$ cat src/rtl/fifo_pkg.sv
// Shared definitions for the packet_fifo write-side stages: limiter state
// encoding and a constant-evaluable ceiling log2 used to size counters.
package fifo_pkg;

  typedef enum logic {
    ST_PASS    = 1'b0,
    ST_DISCARD = 1'b1
  } state_t;

  function automatic int clog2(input int value);
    int result;
    int rem;
    result = 0;
    rem    = value - 1;
    while (rem > 0) begin
      result = result + 1;
      rem    = rem >> 1;
    end
    return result;
  endfunction

endpackage

$ cat src/rtl/axis_skid.sv
// Two-entry registered stream stage (main + spill). Both ready_o and valid_o
// come straight from flops, so downstream ready timing never reaches upstream.
module axis_skid #(
  parameter int WIDTH = 10
) (
  input  logic             clock,
  input  logic             reset,
  input  logic             valid_i,
  output logic             ready_o,
  input  logic [WIDTH-1:0] data_i,
  output logic             valid_o,
  input  logic             ready_i,
  output logic [WIDTH-1:0] data_o
);

  // Handshake: a beat moves on a port in any cycle where its valid and ready
  // are both high at the rising edge; a presented beat is held until taken.
  logic             main_valid, main_valid_n;
  logic [WIDTH-1:0] main_q, main_n;
  logic             spill_valid, spill_valid_n;
  logic [WIDTH-1:0] spill_q, spill_n;
  logic             ready_q;
  logic             accept;

  assign accept = valid_i && ready_q;

  always_comb begin
    main_valid_n  = main_valid;
    main_n        = main_q;
    spill_valid_n = spill_valid;
    spill_n       = spill_q;
    if (!main_valid || ready_i) begin
      if (spill_valid) begin
        main_valid_n  = 1'b1;
        main_n        = spill_q;
        spill_valid_n = 1'b0;
      end else begin
        main_valid_n = accept;
        if (accept) main_n = data_i;
      end
    end else if (accept) begin
      // Main is stalled: park the incoming beat so upstream sees no stall yet.
      spill_valid_n = 1'b1;
      spill_n       = data_i;
    end
  end

  always_ff @(posedge clock) begin
    if (!reset) begin
      main_valid  <= 1'b0;
      main_q      <= '0;
      spill_valid <= 1'b0;
      spill_q     <= '0;
      ready_q     <= 1'b0;
    end else begin
      main_valid  <= main_valid_n;
      main_q      <= main_n;
      spill_valid <= spill_valid_n;
      spill_q     <= spill_n;
      ready_q     <= !spill_valid_n;
    end
  end

  assign ready_o = ready_q;
  assign valid_o = main_valid;
  assign data_o  = main_q;

endmodule

$ cat src/rtl/packet_limiter.sv
// Caps packet length ahead of packet_fifo: oversize packets are cut, tagged
// for drop and their tail swallowed; keeps saturating good/dropped counts.
module packet_limiter
  import fifo_pkg::*;
#(
  parameter int WIDTH  = 8,
  parameter int MAXLEN = 64,
  parameter int CBITS  = 16,
  parameter int LBITS  = clog2(MAXLEN + 1)
) (
  input  logic             clock,
  input  logic             reset,
  input  logic             valid_i,
  output logic             ready_o,
  input  logic             last_i,
  input  logic             drop_i,
  input  logic [WIDTH-1:0] data_i,
  output logic             valid_o,
  input  logic             ready_i,
  output logic             last_o,
  output logic             drop_o,
  output logic [WIDTH-1:0] data_o,
  output logic [LBITS-1:0] length_o,
  output logic [CBITS-1:0] pkts_o,
  output logic [CBITS-1:0] drops_o
);

  state_t           state, state_n;
  logic [LBITS-1:0] length_q, length_n;
  logic             sticky_q, sticky_n;
  logic [CBITS-1:0] pkts_q, drops_q;

  logic             accept;
  logic             overflow;
  logic             fwd_valid;
  logic             fwd_last;
  logic             fwd_drop;
  logic             skid_ready;
  logic [WIDTH+1:0] skid_out;
  logic             out_end;

  // While discarding, the source is drained at full rate independent of the
  // output side; otherwise acceptance follows the skid's registered ready.
  assign ready_o  = (state == ST_DISCARD) || skid_ready;
  assign accept   = valid_i && ready_o;
  assign overflow = (length_q == LBITS'(MAXLEN - 1)) && !last_i;

  always_comb begin
    state_n   = state;
    length_n  = length_q;
    sticky_n  = sticky_q;
    fwd_valid = 1'b0;
    fwd_last  = last_i || overflow;
    fwd_drop  = sticky_q || drop_i || overflow;
    case (state)
      ST_PASS: begin
        fwd_valid = valid_i;
        if (accept) begin
          if (last_i || overflow) begin
            length_n = '0;
            sticky_n = 1'b0;
          end else begin
            length_n = length_q + 1'b1;
            sticky_n = sticky_q || drop_i;
          end
          if (overflow) state_n = ST_DISCARD;
        end
      end
      ST_DISCARD: begin
        if (accept && last_i) state_n = ST_PASS;
      end
      default: state_n = ST_PASS;
    endcase
  end

  always_ff @(posedge clock) begin
    if (!reset) begin
      state    <= ST_PASS;
      length_q <= '0;
      sticky_q <= 1'b0;
    end else begin
      state    <= state_n;
      length_q <= length_n;
      sticky_q <= sticky_n;
    end
  end

  axis_skid #(
    .WIDTH(WIDTH + 2)
  ) u_skid (
    .clock  (clock),
    .reset  (reset),
    .valid_i(fwd_valid),
    .ready_o(skid_ready),
    .data_i ({fwd_drop, fwd_last, data_i}),
    .valid_o(valid_o),
    .ready_i(ready_i),
    .data_o (skid_out)
  );

  assign drop_o = skid_out[WIDTH+1];
  assign last_o = skid_out[WIDTH];
  assign data_o = skid_out[WIDTH-1:0];

  assign out_end = valid_o && ready_i && last_o;

  always_ff @(posedge clock) begin
    if (!reset) begin
      pkts_q  <= '0;
      drops_q <= '0;
    end else if (out_end) begin
      if (drop_o) begin
        if (drops_q != {CBITS{1'b1}}) drops_q <= drops_q + 1'b1;
      end else begin
        if (pkts_q != {CBITS{1'b1}}) pkts_q <= pkts_q + 1'b1;
      end
    end
  end

  assign length_o = length_q;
  assign pkts_o   = pkts_q;
  assign drops_o  = drops_q;

endmodule

$ cat config.mk
export PLATFORM = asap7
export DESIGN_NAME = packet_limiter
export DESIGN_NICKNAME = d
export VERILOG_FILES = /design/src/rtl/fifo_pkg.sv /design/src/rtl/axis_skid.sv /design/src/rtl/packet_limiter.sv
export SDC_FILE = /design/constraint.sdc
export NUM_CORES = 1
export LEC_CHECK = 0
export BUFFER_PORTS_ARGS = -buffer_cell BUFx2_ASAP7_75t_R
export CAP_MARGIN = 10
export CORE_MARGIN = 0.5
export CORE_UTILIZATION = 35
export CORNER = TC
export DETAILED_ROUTE_END_ITERATION = 6
export SYNTH_ARGS = -nofsm -noshare
export SYNTH_HDL_FRONTEND = slang
export SYNTH_SLANG_ARGS = --single-unit
$ cat constraint.sdc
# times in ps, capacitances in fF
create_clock -name clock -period 420 [get_ports clock]
set_clock_uncertainty 5 [all_clocks]
set_input_delay 63 -clock clock [delete_from_list [all_inputs] [get_ports clock]]
set_output_delay 63 -clock clock [all_outputs]
set_load 0.5 [all_outputs]
# == Yosys cells after proc, flatten, opt, wreduce, memory -nomap -nowiden ==
# Cells that the tools add are included.
# op_classes
addsub,3
n_eq_ne,3
n_mux,12
bitwise_logic,3
reduce_logical,20
# op_table
op,count
$add A16 B1 Y16 const B,2
$ne A16 B16 Y1 const B,2
$mux W10,2
$mux W1,8
$add A7 B1 Y7 const B,1
$eq A7 B6 Y1 const B,1
$mux W7,1
$logic_and A1 B1 Y1,6
$reduce_and A2 Y1,3
$reduce_and A3 Y1,2
$logic_or A1 B1 Y1,5
$logic_not A1 Y1,3
$not A1 Y1,3
$pmux W1 S2,1
$reduce_bool A2 Y1,1
# totals
ff_bits,64
inputBits,14
output_inout_bits,51
wordCells,51

# == Logic depth before layout (Yosys ltp) ==
# Gate-level depths: netlist (run 1).
# logic_depth
ltp_word,5
depth_mapped,6
mapped_depth_nobuf,5

# == Modules after synthesis ==
# A second synthesis (run 1) with hierarchy kept.
# unflattened
cells_unflattened,368
area_unflattened_um2,46.146
# modules_own_cells
mod,n_inst,cells_each,area_each_um2,seq_area_each_um2
packet_limiter,1,244,30.589,11.956
axis_skid,1,124,15.557,6.707

# == Worst setup path after synthesis (run 1) ==
# No wires, ideal clock.
# synth_timing
path_type,register to register
start,register drops_q[1] (netlist: drops_o[1])
end,register drops_q[10] (netlist: drops_o[10])
setup_ps,20.2
arrival_time_ps,283.8
t_required_ps,394.8
setup_slack_ps,111.0
path_stages_with_launch,7
path_buffers,1
period_less_slack_ps,309.0
cell_sequence,DFFHQNx1 > OR4x1 > OR5x1 > BUFx3 > OR5x1 > OAI21x1 > AND3x2
# synth_between
elab_chain_len,2
elab_cells_between_ends,3
cone_classes,add/sub: 1; eq/ne: 1; reduce/logical: 1
# synth_rtl
item,line_no,text
"start, declared",packet_limiter.sv:31,"logic [CBITS-1:0] pkts_q, drops_q;"
"start signal, assigned",packet_limiter.sv:113,if (drops_q != {CBITS{1'b1}}) drops_q <= drops_q + 1'b1;
branches (longest 2 deep; another with $add A16 B1 Y16),n/a,
# Parallel ways; which one is timed is not known.
# A chain may end at the register's enable or synchronous reset.

# == Worst setup path after layout (run 1) ==
# layout_timing
start,register pkts_q[1] (netlist: pkts_o[1])
end,register pkts_q[10] (netlist: pkts_o[10])
# layout_between
elab_chain_len,2
elab_cells_between_ends,3
cone_classes,add/sub: 1; eq/ne: 1; reduce/logical: 1
# layout_rtl
item,line_no,text
"start, declared",packet_limiter.sv:31,
"start signal, assigned",packet_limiter.sv:115,if (pkts_q != {CBITS{1'b1}}) pkts_q <= pkts_q + 1'b1;
branches (longest 2 deep; another with $add A16 B1 Y16),n/a,
# Parallel ways; which one is timed is not known.

==> out/metrics.yaml, run 1 <==
floorplan:
  fp.dieH_um: 12.25
  initial_utilization_pct: 35.80
  core.rowCount: 41
  i_o_pin_count: 65
  chipWidth_um: 12.25
  dieArea_um2: 150.0
  fp.coreArea_um2: 123.7
sta:
  setup_viol: 0
  post-route-period-util_pct: 75.49
  fin_crit_ps: 317.1
  rsz0062_at_grt: "no"
  setup_total_negative_slack_ps: 0
  hold_violations: 0
  max_clock_freq_mhz: 3154
  maxSlewHeadroom_pct: 46.50
  actual_transition_at_the_worst_max_transition_pin_ps: 171.2
  slew_viol_final: 0
layout:
  antennaDiodeCount: 0
  fill_cell_count: 649
  final_net_count: 430
  layout-drive-gt1-share_pct: 34.68
  syn2layout_area_growth_pct: 18.93
  seq_area_um2: 18.66
  multi_input_comb_area_um2: 21.70
clock_tree:
  clk-insertion-delay-late_ps: 61
  clkSlewWorstSetupHoldPaths_ps: 23
  cts_repair_resize_count: 0
  cts_hold_buf: 0
  clkSinkCount: 64
  clock_path_buffers: 2
  cts_h_tree_lvls: 3
  clock_tree_from_tritoncts: "built"
  cts-root-buf: "BUFx4_ASAP7_75t_R"
  cts_made_buffers: 9
  post-cts-setup-buffers: 0
drt:
  drcViolationCount: 0
  drt_iter0_markers: 58
  totalWireLength_um: 768
  via_count: 3022
  postRouteAntennaNets: 0
  routedWlPerCell_um: 1.527
  drt-vias-per-instance: 6.008
  firstDrtPassIters: 2
setup_path:
  rr_worst_depth: 5
  required_ps: 464
  reg2reg_launch_point: "pkts_o[1]"
  endpoint_kind_of_the_worst_setup_timing_path: "flop"
  setup.worst_path.class: "flop to flop"
  critical_path.slowest_cell: "OR5x1_ASAP7_75t_R"
  timing.critical_path.depth: 5
  worst-path-buf-inv: 0
  critical-path-max-stage-delay_ps: 75
  worst-r2r-setup-slack_ps: 103
  cp_cell_sequence: "OR5x1 > OR5x1 > OR3x1 > OR3x1 > AOI21x1"
  start_kind: "flop"
  critPathTopFamily: "simple AND/OR/NAND/NOR gates"
  worst_r2r_endpoint: "pkts_o[10]"
  crit_fanout: 9
  cp_data_arrival_time_ps: 361
pwr:
  power_density_mw_per_mm2: 7262
  leakagePower_nw: 48.94
  power.share.switching_pct: 21.66
  power.sequential.fraction_pct: 48.8
  total_power_mw: 0.3825
  p_sw_mw: 0.08285
  clockPowerShare_pct: 45.0
  p_int_mw: 0.2996
  ir_drop_mv: 3.314
  combinational_fraction_of_design_power_pct: 6.2
placed_design:
  routability_congestion_estimate_from_global_placement: 0.5081
  io_buffers: 64
  hpwlAfterDp_um: 558.6
run:
  drv_cap: 0
outcome:
  status: "finished clean"
worst_hold_path:
  hold_path_depth: 2
  hold_path.startpoint: "data_i[7]"
  min_delay_endpoint: "u_skid.spill_q[7]"
  hold_path_class: "primary input to flop"
synth:
  yosys.cell_types.count: 25
  post_synth_inst_count: 355
  synth.avg_cell_area_um2: 0.1248
  synth.cell_area_um2: 44.29
  synth.yosys.warnings: 1
  yosys.area.top_type_share_pct: 42.13
  synthDominantAreaCellType: "DFFHQNx1_ASAP7_75t_R"
  ys_seq_elements: 64
  post_synth_main_area_contributors: "DFFHQNx1_ASAP7_75t_R (42%), NAND2x1_ASAP7_75t_R (6.3%), INVx1_ASAP7_75t_R (6.0%)"
  ys_seq_area_share_pct: 42.13
  synth.net_count: 369
global_routing:
  first_pass_grt_wire_length_um: 1308
  grt_overflow_total: 0
  grt_pass1_vias: 3045
  groute.usage.overall_pct: 6.649
  grt_start_max_net_pins: 36
sequential cells by signal, summed over array words and instances (netlist names):
signal / flops
u_skid.spill_valid: 1
length_o: 7
pkts_o: 16
u_skid.spill_q: 10
u_skid.ready_o: 1
u_skid.valid_o: 1
drops_o: 16
sticky_q: 1
u_skid.data_o: 10
state: 1
worst max-delay path by stage:
stage	from	endpoint	slack, ps
floorplan	drops_o[1]	drops_o[10]	111
global placement	drops_o[1]	drops_o[10]	103
detailed placement	drops_o[1]	drops_o[10]	101
CTS	pkts_o[1]	pkts_o[10]	103
global route	pkts_o[1]	pkts_o[10]	94
finish	pkts_o[1]	pkts_o[10]	103
cell usage in the layout, fill, tap and decap left out, drive strengths merged, types with 6 or more instances in the layout:
cell    instances
BUF            81
DFFHQN         64
INV            63
NAND2          32
AND3           24
OA211          22
OR3            17
NOR2           17
AO21           17
AND2           17
OR4            12
XNOR2          12
OR5             8
OAI21           7
OA21            6
Yosys cell counts, drive strengths merged:
master	count
DFFHQN	64
NOR3	3
AND4	5
NAND2	32
OAI22	1
NOR2	17
AND2	17
AOI21	5
AO211	1
AND3	24
OAI21	7
OR4	12
OA211	22
OA21	6
OR3	17
OR2	5
AO21	17
XNOR2	12
BUF	17
OR5	8
INV	61
AOI211	2
logic make-up (layout without fill, tap and decap cells):
family / after synthesis / count (layout) / share of synthesized area, %
DFF: 64 / 64 / 42.13
buffers and inverters: 78 / 144 / 8.887
and+or+nand+nor: 140 / 140 / 29.26
AOI/OAI and AO/OA: 61 / 61 / 15.34
xor gates and xnor gates: 12 / 12 / 4.378
layout make-up:
class | count | area share (%)
Clock inverter | 2 | 0.2768
Clock buffer | 14 | 4.152
Sequential cell | 64 | 35.43
Inverter | 61 | 5.065
Timing Repair Buffer | 67 | 9.355
Tap cell | 82 | 4.539
Multi-Input combinational cell | 213 | 41.18
power groups by stage:
stage	Sequential (mW)	Combinational (mW)	Clock, mW
floorplan	0.194	0.0172	0
global placement	0.194	0.0239	0
detailed placement	0.194	0.0240	0
CTS	0.187	0.0241	0.174
global route	0.187	0.0255	0.180
finish	0.187	0.0236	0.172
worst reg2reg max path, stage delays in order (launching register included):
cell	delay, ps
DFFHQNx1_ASAP7_75t_R	66
OR5x1_ASAP7_75t_R	53
OR5x1_ASAP7_75t_R	75
OR3x1_ASAP7_75t_R	54
OR3x1_ASAP7_75t_R	39
AOI21x1_ASAP7_75t_R	14
per-layer routing:
metal	up-vias	GRT usage, %	wire length [µm]
M1	1300	-	-
M5	0	1.926	26
M2	1558	14.79	332
M7	-	0	0
M3	124	13.22	360
M6	0	0	0
M4	40	2.542	48
stage by stage:
step	hold slack, ps	util [%]	instances	setup WS [ps]	instance area (µm²)
after global routing	23.66	42.57	503	94.35	52.68
after CTS	25.55	42.57	503	102.6	52.68
after floorplan	48.29	-	355	111.0	44.29
after global placement	51.53	40.69	487	102.7	50.34
after detailed placement	51.73	40.69	487	100.8	50.34
final	27.46	42.57	503	102.9	52.68
Note: power is estimated with default switching activity, not from simulation.
==> inputs of run 2 (changes only) <==
--- a/config.mk
+++ b/config.mk
@@ -5,6 +5,7 @@
 export SDC_FILE = /design/constraint.sdc
 export NUM_CORES = 1
 export LEC_CHECK = 0
+export ABC_AREA = 1
 export BUFFER_PORTS_ARGS = -buffer_cell BUFx2_ASAP7_75t_R
 export CAP_MARGIN = 10
 export CORE_MARGIN = 0.5
==> constraint.sdc (replaced) <==
# times in ps, capacitances in fF
create_clock -name clock -period 320 [get_ports clock]
set_clock_uncertainty 5 [all_clocks]
set_input_delay 48 -clock clock [delete_from_list [all_inputs] [get_ports clock]]
set_output_delay 48 -clock clock [all_outputs]
set_load 0.5 [all_outputs]
==> out/metrics.yaml, run 2 <==
outcome:
  status: "finished clean"
placed_design:
  io_buffers: 64
  routability_congestion_estimate_from_global_placement: 0.5453
  placement.setup.worst_slack_ps: 34.34
  hpwlAfterDp_um: 688.3
sta:
  max_clock_freq_mhz: 3497
  setup_viol: 0
  rsz0062_at_grt: "no"
  maxSlewHeadroom_pct: 69.08
  actual_transition_at_the_worst_max_transition_pin_ps: 98.95
  post-route-worst-setup-slack_ps: 34.01
  post-route-period-util_pct: 89.37
  hold_violations: 0
  fin_crit_ps: 286.0
  setup_total_negative_slack_ps: 0
  slew_viol_final: 0
synth:
  post_synth_main_area_contributors: "DFFHQNx1_ASAP7_75t_R (36%), AOI21x1_ASAP7_75t_R (12%), NAND2x1_ASAP7_75t_R (10%)"
  ys_seq_area_share_pct: 35.89
  yosys.cell_types.count: 25
  synth.avg_cell_area_um2: 0.1218
  most_frequently_used_flop_master_after_synthesis: "DFFHQNx1_ASAP7_75t_R"
  synth.net_count: 441
  post_synth_most_frequent_cells: "INVx1_ASAP7_75t_R (65), DFFHQNx1_ASAP7_75t_R (64), NAND2x1_ASAP7_75t_R (61)"
  synth.yosys.warnings: 1
  synth_simple_gate_area_share_pct: 26.67
  synth.cell_area_um2: 51.99
  dominant_combinational_cell_family_by_area_after_synthesis: "simple AND/OR/NAND/NOR gates"
  synth-adder-area-share_pct: 0
  ys_seq_elements: 64
  yosys.area.top_type_share_pct: 35.89
  compound_gate_portion_of_the_synthesized_area_pct: 23.92
  synthDominantAreaCellType: "DFFHQNx1_ASAP7_75t_R"
  post_synth_inst_count: 427
  yosys.area_share.xor_xnor_pct: 4.319
  synthArstFlopShare_pct: 0
  yosysMostFrequentCell: "INVx1_ASAP7_75t_R"
drt:
  via_count: 3479
  postRouteAntennaNets: 0
  drt-vias-per-instance: 5.877
  drcViolationCount: 0
  firstDrtPassIters: 2
  totalWireLength_um: 907
  drt_iter0_markers: 27
  routedWlPerCell_um: 1.532
run:
  drv_cap: 0
layout:
  final_net_count: 513
  fill_cell_count: 766
  mostFrequentLayoutCell: "BUFx2_ASAP7_75t_R"
  layout-drive-gt1-share_pct: 30.16
  layout_common_cells: "BUFx2_ASAP7_75t_R (70), INVx1_ASAP7_75t_R (64), DFFHQNx1_ASAP7_75t_R (64)"
  finalCoreUtilization_pct: 42.27
  syn2layout_area_growth_pct: 16.83
  antennaDiodeCount: 0
  seq_area_um2: 18.66
  multi_input_comb_area_um2: 28.55
setup_path:
  timing.critical_path.to: "drops_o[1]"
  reg2reg_launch_point: "drops_o[4]"
  cp_data_arrival_time_ps: 330
  worstSetupStartpoint: "drops_o[4]"
  worst_r2r_endpoint: "drops_o[1]"
  rr_worst_depth: 8
  endpoint_kind_of_the_worst_setup_timing_path: "flop"
  required_ps: 364
  setup.worst_path.class: "flop to flop"
  crit_fanout: 13
  worst-r2r-setup-slack_ps: 34
  start_kind: "flop"
floorplan:
  dieArea_um2: 173.9
  initial_utilization_pct: 36.18
  fp.coreArea_um2: 143.7
  core.rowCount: 44
  i_o_pin_count: 65
  fp.dieH_um: 13.19
  chipWidth_um: 13.19
worst_hold_path:
  hold_path_class: "primary input to flop"
global_routing:
  grt_pass1_vias: 3428
  grt_start_max_net_pins: 29
  grt_overflow_total: 0
  groute.usage.overall_pct: 6.819
  first_pass_grt_wire_length_um: 1533
pwr:
  leakagePower_nw: 53.36
  total_power_mw: 0.4861
  ir_drop_mv: 2.367
  power_density_mw_per_mm2: 8002
clock_tree:
  clock_tree_from_tritoncts: "built"
  clkSlewWorstSetupHoldPaths_ps: 22
  cts_made_buffers: 9
  cts_repair_resize_count: 0
  cts-root-buf: "BUFx4_ASAP7_75t_R"
  clk-insertion-delay-late_ps: 63
  clock_path_buffers: 2
  cts_h_tree_lvls: 3
  clkSinkCount: 64
[run 2: changes by cell type in the layout (fill, tap and decap cells not counted), moves of 10 or more]
cell and change:
NOR2x1_ASAP7_75t_R +32, OR4x1_ASAP7_75t_R -11, OR3x1_ASAP7_75t_R -16, AND2x2_ASAP7_75t_R -10, AOI21x1_ASAP7_75t_R +49, OA211x2_ASAP7_75t_R -21
XOR2x2_ASAP7_75t_R +14, NAND2x1_ASAP7_75t_R +29, OA21x2_ASAP7_75t_R +17, XNOR2x2_ASAP7_75t_R -11
[run 2: final cells by class]
cell class | instances | area share [%]
multi-input combinational | 277 | 47.00
tap | 88 | 4.225
clock inverter | 3 | 0.3601
clock buffer | 13 | 2.952
timing repair buffer | 79 | 9.698
sequential | 64 | 30.72
inverter | 68 | 5.041
[run 2: critical path, stage by stage, from the launching register on]
cell                  delay (ps)
DFFHQNx1_ASAP7_75t_R          70
NOR2x1_ASAP7_75t_R            31
NAND2x1_ASAP7_75t_R           27
NOR2x2_ASAP7_75t_R            19
AOI21x1_ASAP7_75t_R           25
NOR2x2_ASAP7_75t_R            31
INVx4_ASAP7_75t_R             31
NAND2x1_ASAP7_75t_R           16
AOI21x1_ASAP7_75t_R           13
[run 2: logic make-up after synthesis]
kind of cell | count (synthesis)
AO/OA/AOI/OAI | 115
buffers and inverters | 86
AND/OR/NAND/NOR | 148
XOR/XNOR | 14
flip-flops | 64
[run 2: per-stage QoR]
stage                     hold slack (ps)  cells  cell area (µm²)
final                               5.752    592            60.74
after detailed placement            49.15    570            58.29
after CTS                          0.8924    586            60.30
after global routing               0.5789    592            60.74
after global placement              49.17    570            58.29
after floorplan                     46.96    427            51.99
[run 2: how the worst min path moves through the flow]
stage,start,end,cells past startpoint
global placement,pkts_o[15],pkts_o[15],1
detailed placement,pkts_o[15],pkts_o[15],1
global route,data_i[4],u_skid.spill_q[4],2
floorplan,pkts_o[15],pkts_o[15],1
finish,data_i[4],u_skid.spill_q[4],2
CTS,data_i[7],u_skid.spill_q[7],2
[run 2: metal layers]
layer	track usage (%)	wire, µm
M7	0	0
M6	0	0
M5	3.098	36
M4	2.197	52
M3	12.77	420
M2	15.34	398
[run 2: report_power, final]
group	leakage [nW]	switching (mW)	internal, mW	total, mW
registers	14.1	0.00304	0.241	0.244
clock network	2.60	0.0905	0.109	0.200
logic	36.7	0.0229	0.0189	0.0419
[run 2: timing repair]
action,4_1_cts,5_1_grt
endpoints found under the hold margin,0,6
setup endpoints to repair,0,0
setup buffers,0,0
hold buffers,0,6
==> inputs of run 3 (changes only) <==
--- a/config.mk
+++ b/config.mk
@@ -12,6 +12,7 @@
 export CORE_UTILIZATION = 35
 export CORNER = TC
 export DETAILED_ROUTE_END_ITERATION = 6
+export HOLD_SLACK_MARGIN = 12.0
 export SYNTH_ARGS = -nofsm -noshare
 export SYNTH_HDL_FRONTEND = slang
 export SYNTH_SLANG_ARGS = --single-unit
==> out/metrics.yaml, run 3 (synthesis gave the netlist of run 2 again) <==
outcome:
  status: "finished clean"
clock_tree:
  cts_hold_buf: 8
  cts_h_tree_lvls: 3
  cts-root-buf: "BUFx4_ASAP7_75t_R"
  clkSinkCount: 64
  clk-insertion-delay-late_ps: 63
  clock_path_buffers: 2
  clkSlewWorstSetupHoldPaths_ps: 23
  post-cts-setup-buffers: 0
  cts_repair_resize_count: 0
  clock_tree_from_tritoncts: "built"
  cts_made_buffers: 9
layout:
  stdcell_count: 594
  multi_input_comb_area_um2: 28.55
  layout_common_cells: "BUFx2_ASAP7_75t_R (72), INVx1_ASAP7_75t_R (64), DFFHQNx1_ASAP7_75t_R (64)"
  layout-drive-gt1-share_pct: 30.43
  syn2layout_area_growth_pct: 17.11
  antennaDiodeCount: 0
  fill_cell_count: 772
  finalCoreUtilization_pct: 42.37
  final_net_count: 515
  mostFrequentLayoutCell: "BUFx2_ASAP7_75t_R"
  seq_area_um2: 18.66
floorplan:
  fp.coreArea_um2: 143.7
  i_o_pin_count: 65
  fp.dieH_um: 13.19
  initial_utilization_pct: 36.18
  chipWidth_um: 13.19
  core.rowCount: 44
  dieArea_um2: 173.9
setup_path:
  reg2reg_launch_point: "drops_o[4]"
  endpoint_kind_of_the_worst_setup_timing_path: "flop"
  worst-r2r-setup-slack_ps: 34
  setup.worst_path.class: "flop to flop"
  crit_fanout: 13
  start_kind: "flop"
  required_ps: 364
  rr_worst_depth: 8
  worst_r2r_endpoint: "drops_o[1]"
  cp_data_arrival_time_ps: 330
sta:
  setup_total_negative_slack_ps: 0
  actual_transition_at_the_worst_max_transition_pin_ps: 98.95
  maxSlewHeadroom_pct: 69.08
  slew_viol_final: 0
  hold_violations: 0
  fin_crit_ps: 286.2
  setup_viol: 0
  rsz0062_at_grt: "no"
  post-route-period-util_pct: 89.44
  max_clock_freq_mhz: 3494
global_routing:
  grt_use_m4_pct: 2.084
  groute.usage.overall_pct: 6.827
  globalRoute.busiestLayer: "M2"
  first_pass_grt_wire_length_um: 1535
  grt_start_max_net_pins: 29
  grt.m3_usage_pct: 12.74
  global_route.usage.m2_pct: 15.46
  grt_overflow_total: 0
  grt_pass1_vias: 3462
drt:
  postRouteAntennaNets: 0
  firstDrtPassIters: 2
  totalWireLength_um: 905
  via_count: 3498
  drt_iter0_markers: 25
  routedWlPerCell_um: 1.524
  drt-vias-per-instance: 5.889
  drcViolationCount: 0
pwr:
  power_density_mw_per_mm2: 7991
  ir_drop_mv: 2.368
  leakagePower_nw: 53.50
worst_hold_path:
  min_delay_endpoint: "u_skid.spill_q[7]"
  hold_path.startpoint: "data_i[7]"
  hold_path_depth: 3
  hold_path_class: "primary input to flop"
run:
  drv_cap: 0
placed_design:
  io_buffers: 64
  placedCellCount: 570
  routability_congestion_estimate_from_global_placement: 0.5453
  hpwlAfterDp_um: 688.3
## run 3: changes by cell type in the layout (fill, tap and decap cells not counted)
cell | previous run | this run
BUFx2_ASAP7_75t_R | 70 | 72
## run 3: worst max path at each step
stage               start           to  slack, ps  cells after the start
6_report       drops_o[4]   drops_o[1]         34                      8
5_1_grt        drops_o[1]   drops_o[3]         24                      8
4_1_cts        drops_o[4]  drops_o[13]         35                      8
3_5_place_dp   drops_o[4]  drops_o[13]         34                      8
3_3_place_gp   drops_o[1]  drops_o[13]         42                      8
2_1_floorplan  drops_o[4]  drops_o[13]         55                      9
## run 3: layer usage
metal,vias up,wire length (µm)
M4,44,53
M6,0,0
M1,1488,-
M2,1846,395
M5,0,37
M3,120,420
M7,-,0
## run 3: cell type report
class / count / share of cell area [%]
Clock buffer: 13 / 2.945
Clock inverter: 3 / 0.3592
Inverter: 68 / 5.029
Multi-Input combinational cell: 277 / 46.89
Sequential cell: 64 / 30.65
Tap cell: 88 / 4.215
Timing Repair Buffer: 81 / 9.914
## run 3: critical path, stage by stage, from the launching register on
cell and delay (ps):
DFFHQNx1_ASAP7_75t_R 70, NOR2x1_ASAP7_75t_R 32, NAND2x1_ASAP7_75t_R 27, NOR2x2_ASAP7_75t_R 19, AOI21x1_ASAP7_75t_R 25, NOR2x2_ASAP7_75t_R 31, INVx4_ASAP7_75t_R 31, NAND2x1_ASAP7_75t_R 16
AOI21x1_ASAP7_75t_R 13
## run 3: through the flow
step / instance area (µm²) / power, mW / setup slack (ps) / hold slack (ps)
final: 60.89 / 0.4866 / 33.78 / 20.67
after global routing: 60.89 / 0.5022 / 23.59 / 15.64
after CTS: 60.89 / 0.4912 / 35.47 / 18.26
after detailed placement: 58.29 / 0.2953 / 34.34 / 49.15
after global placement: 58.29 / 0.2951 / 41.56 / 49.17
after floorplan: 51.99 / 0.2849 / 54.67 / 46.96
## run 3: power breakdown
group          internal [mW]  switching, mW  total [mW]
Sequential             0.241        0.00304       0.244
Combinational         0.0192         0.0230      0.0422
Clock                  0.109         0.0906       0.200
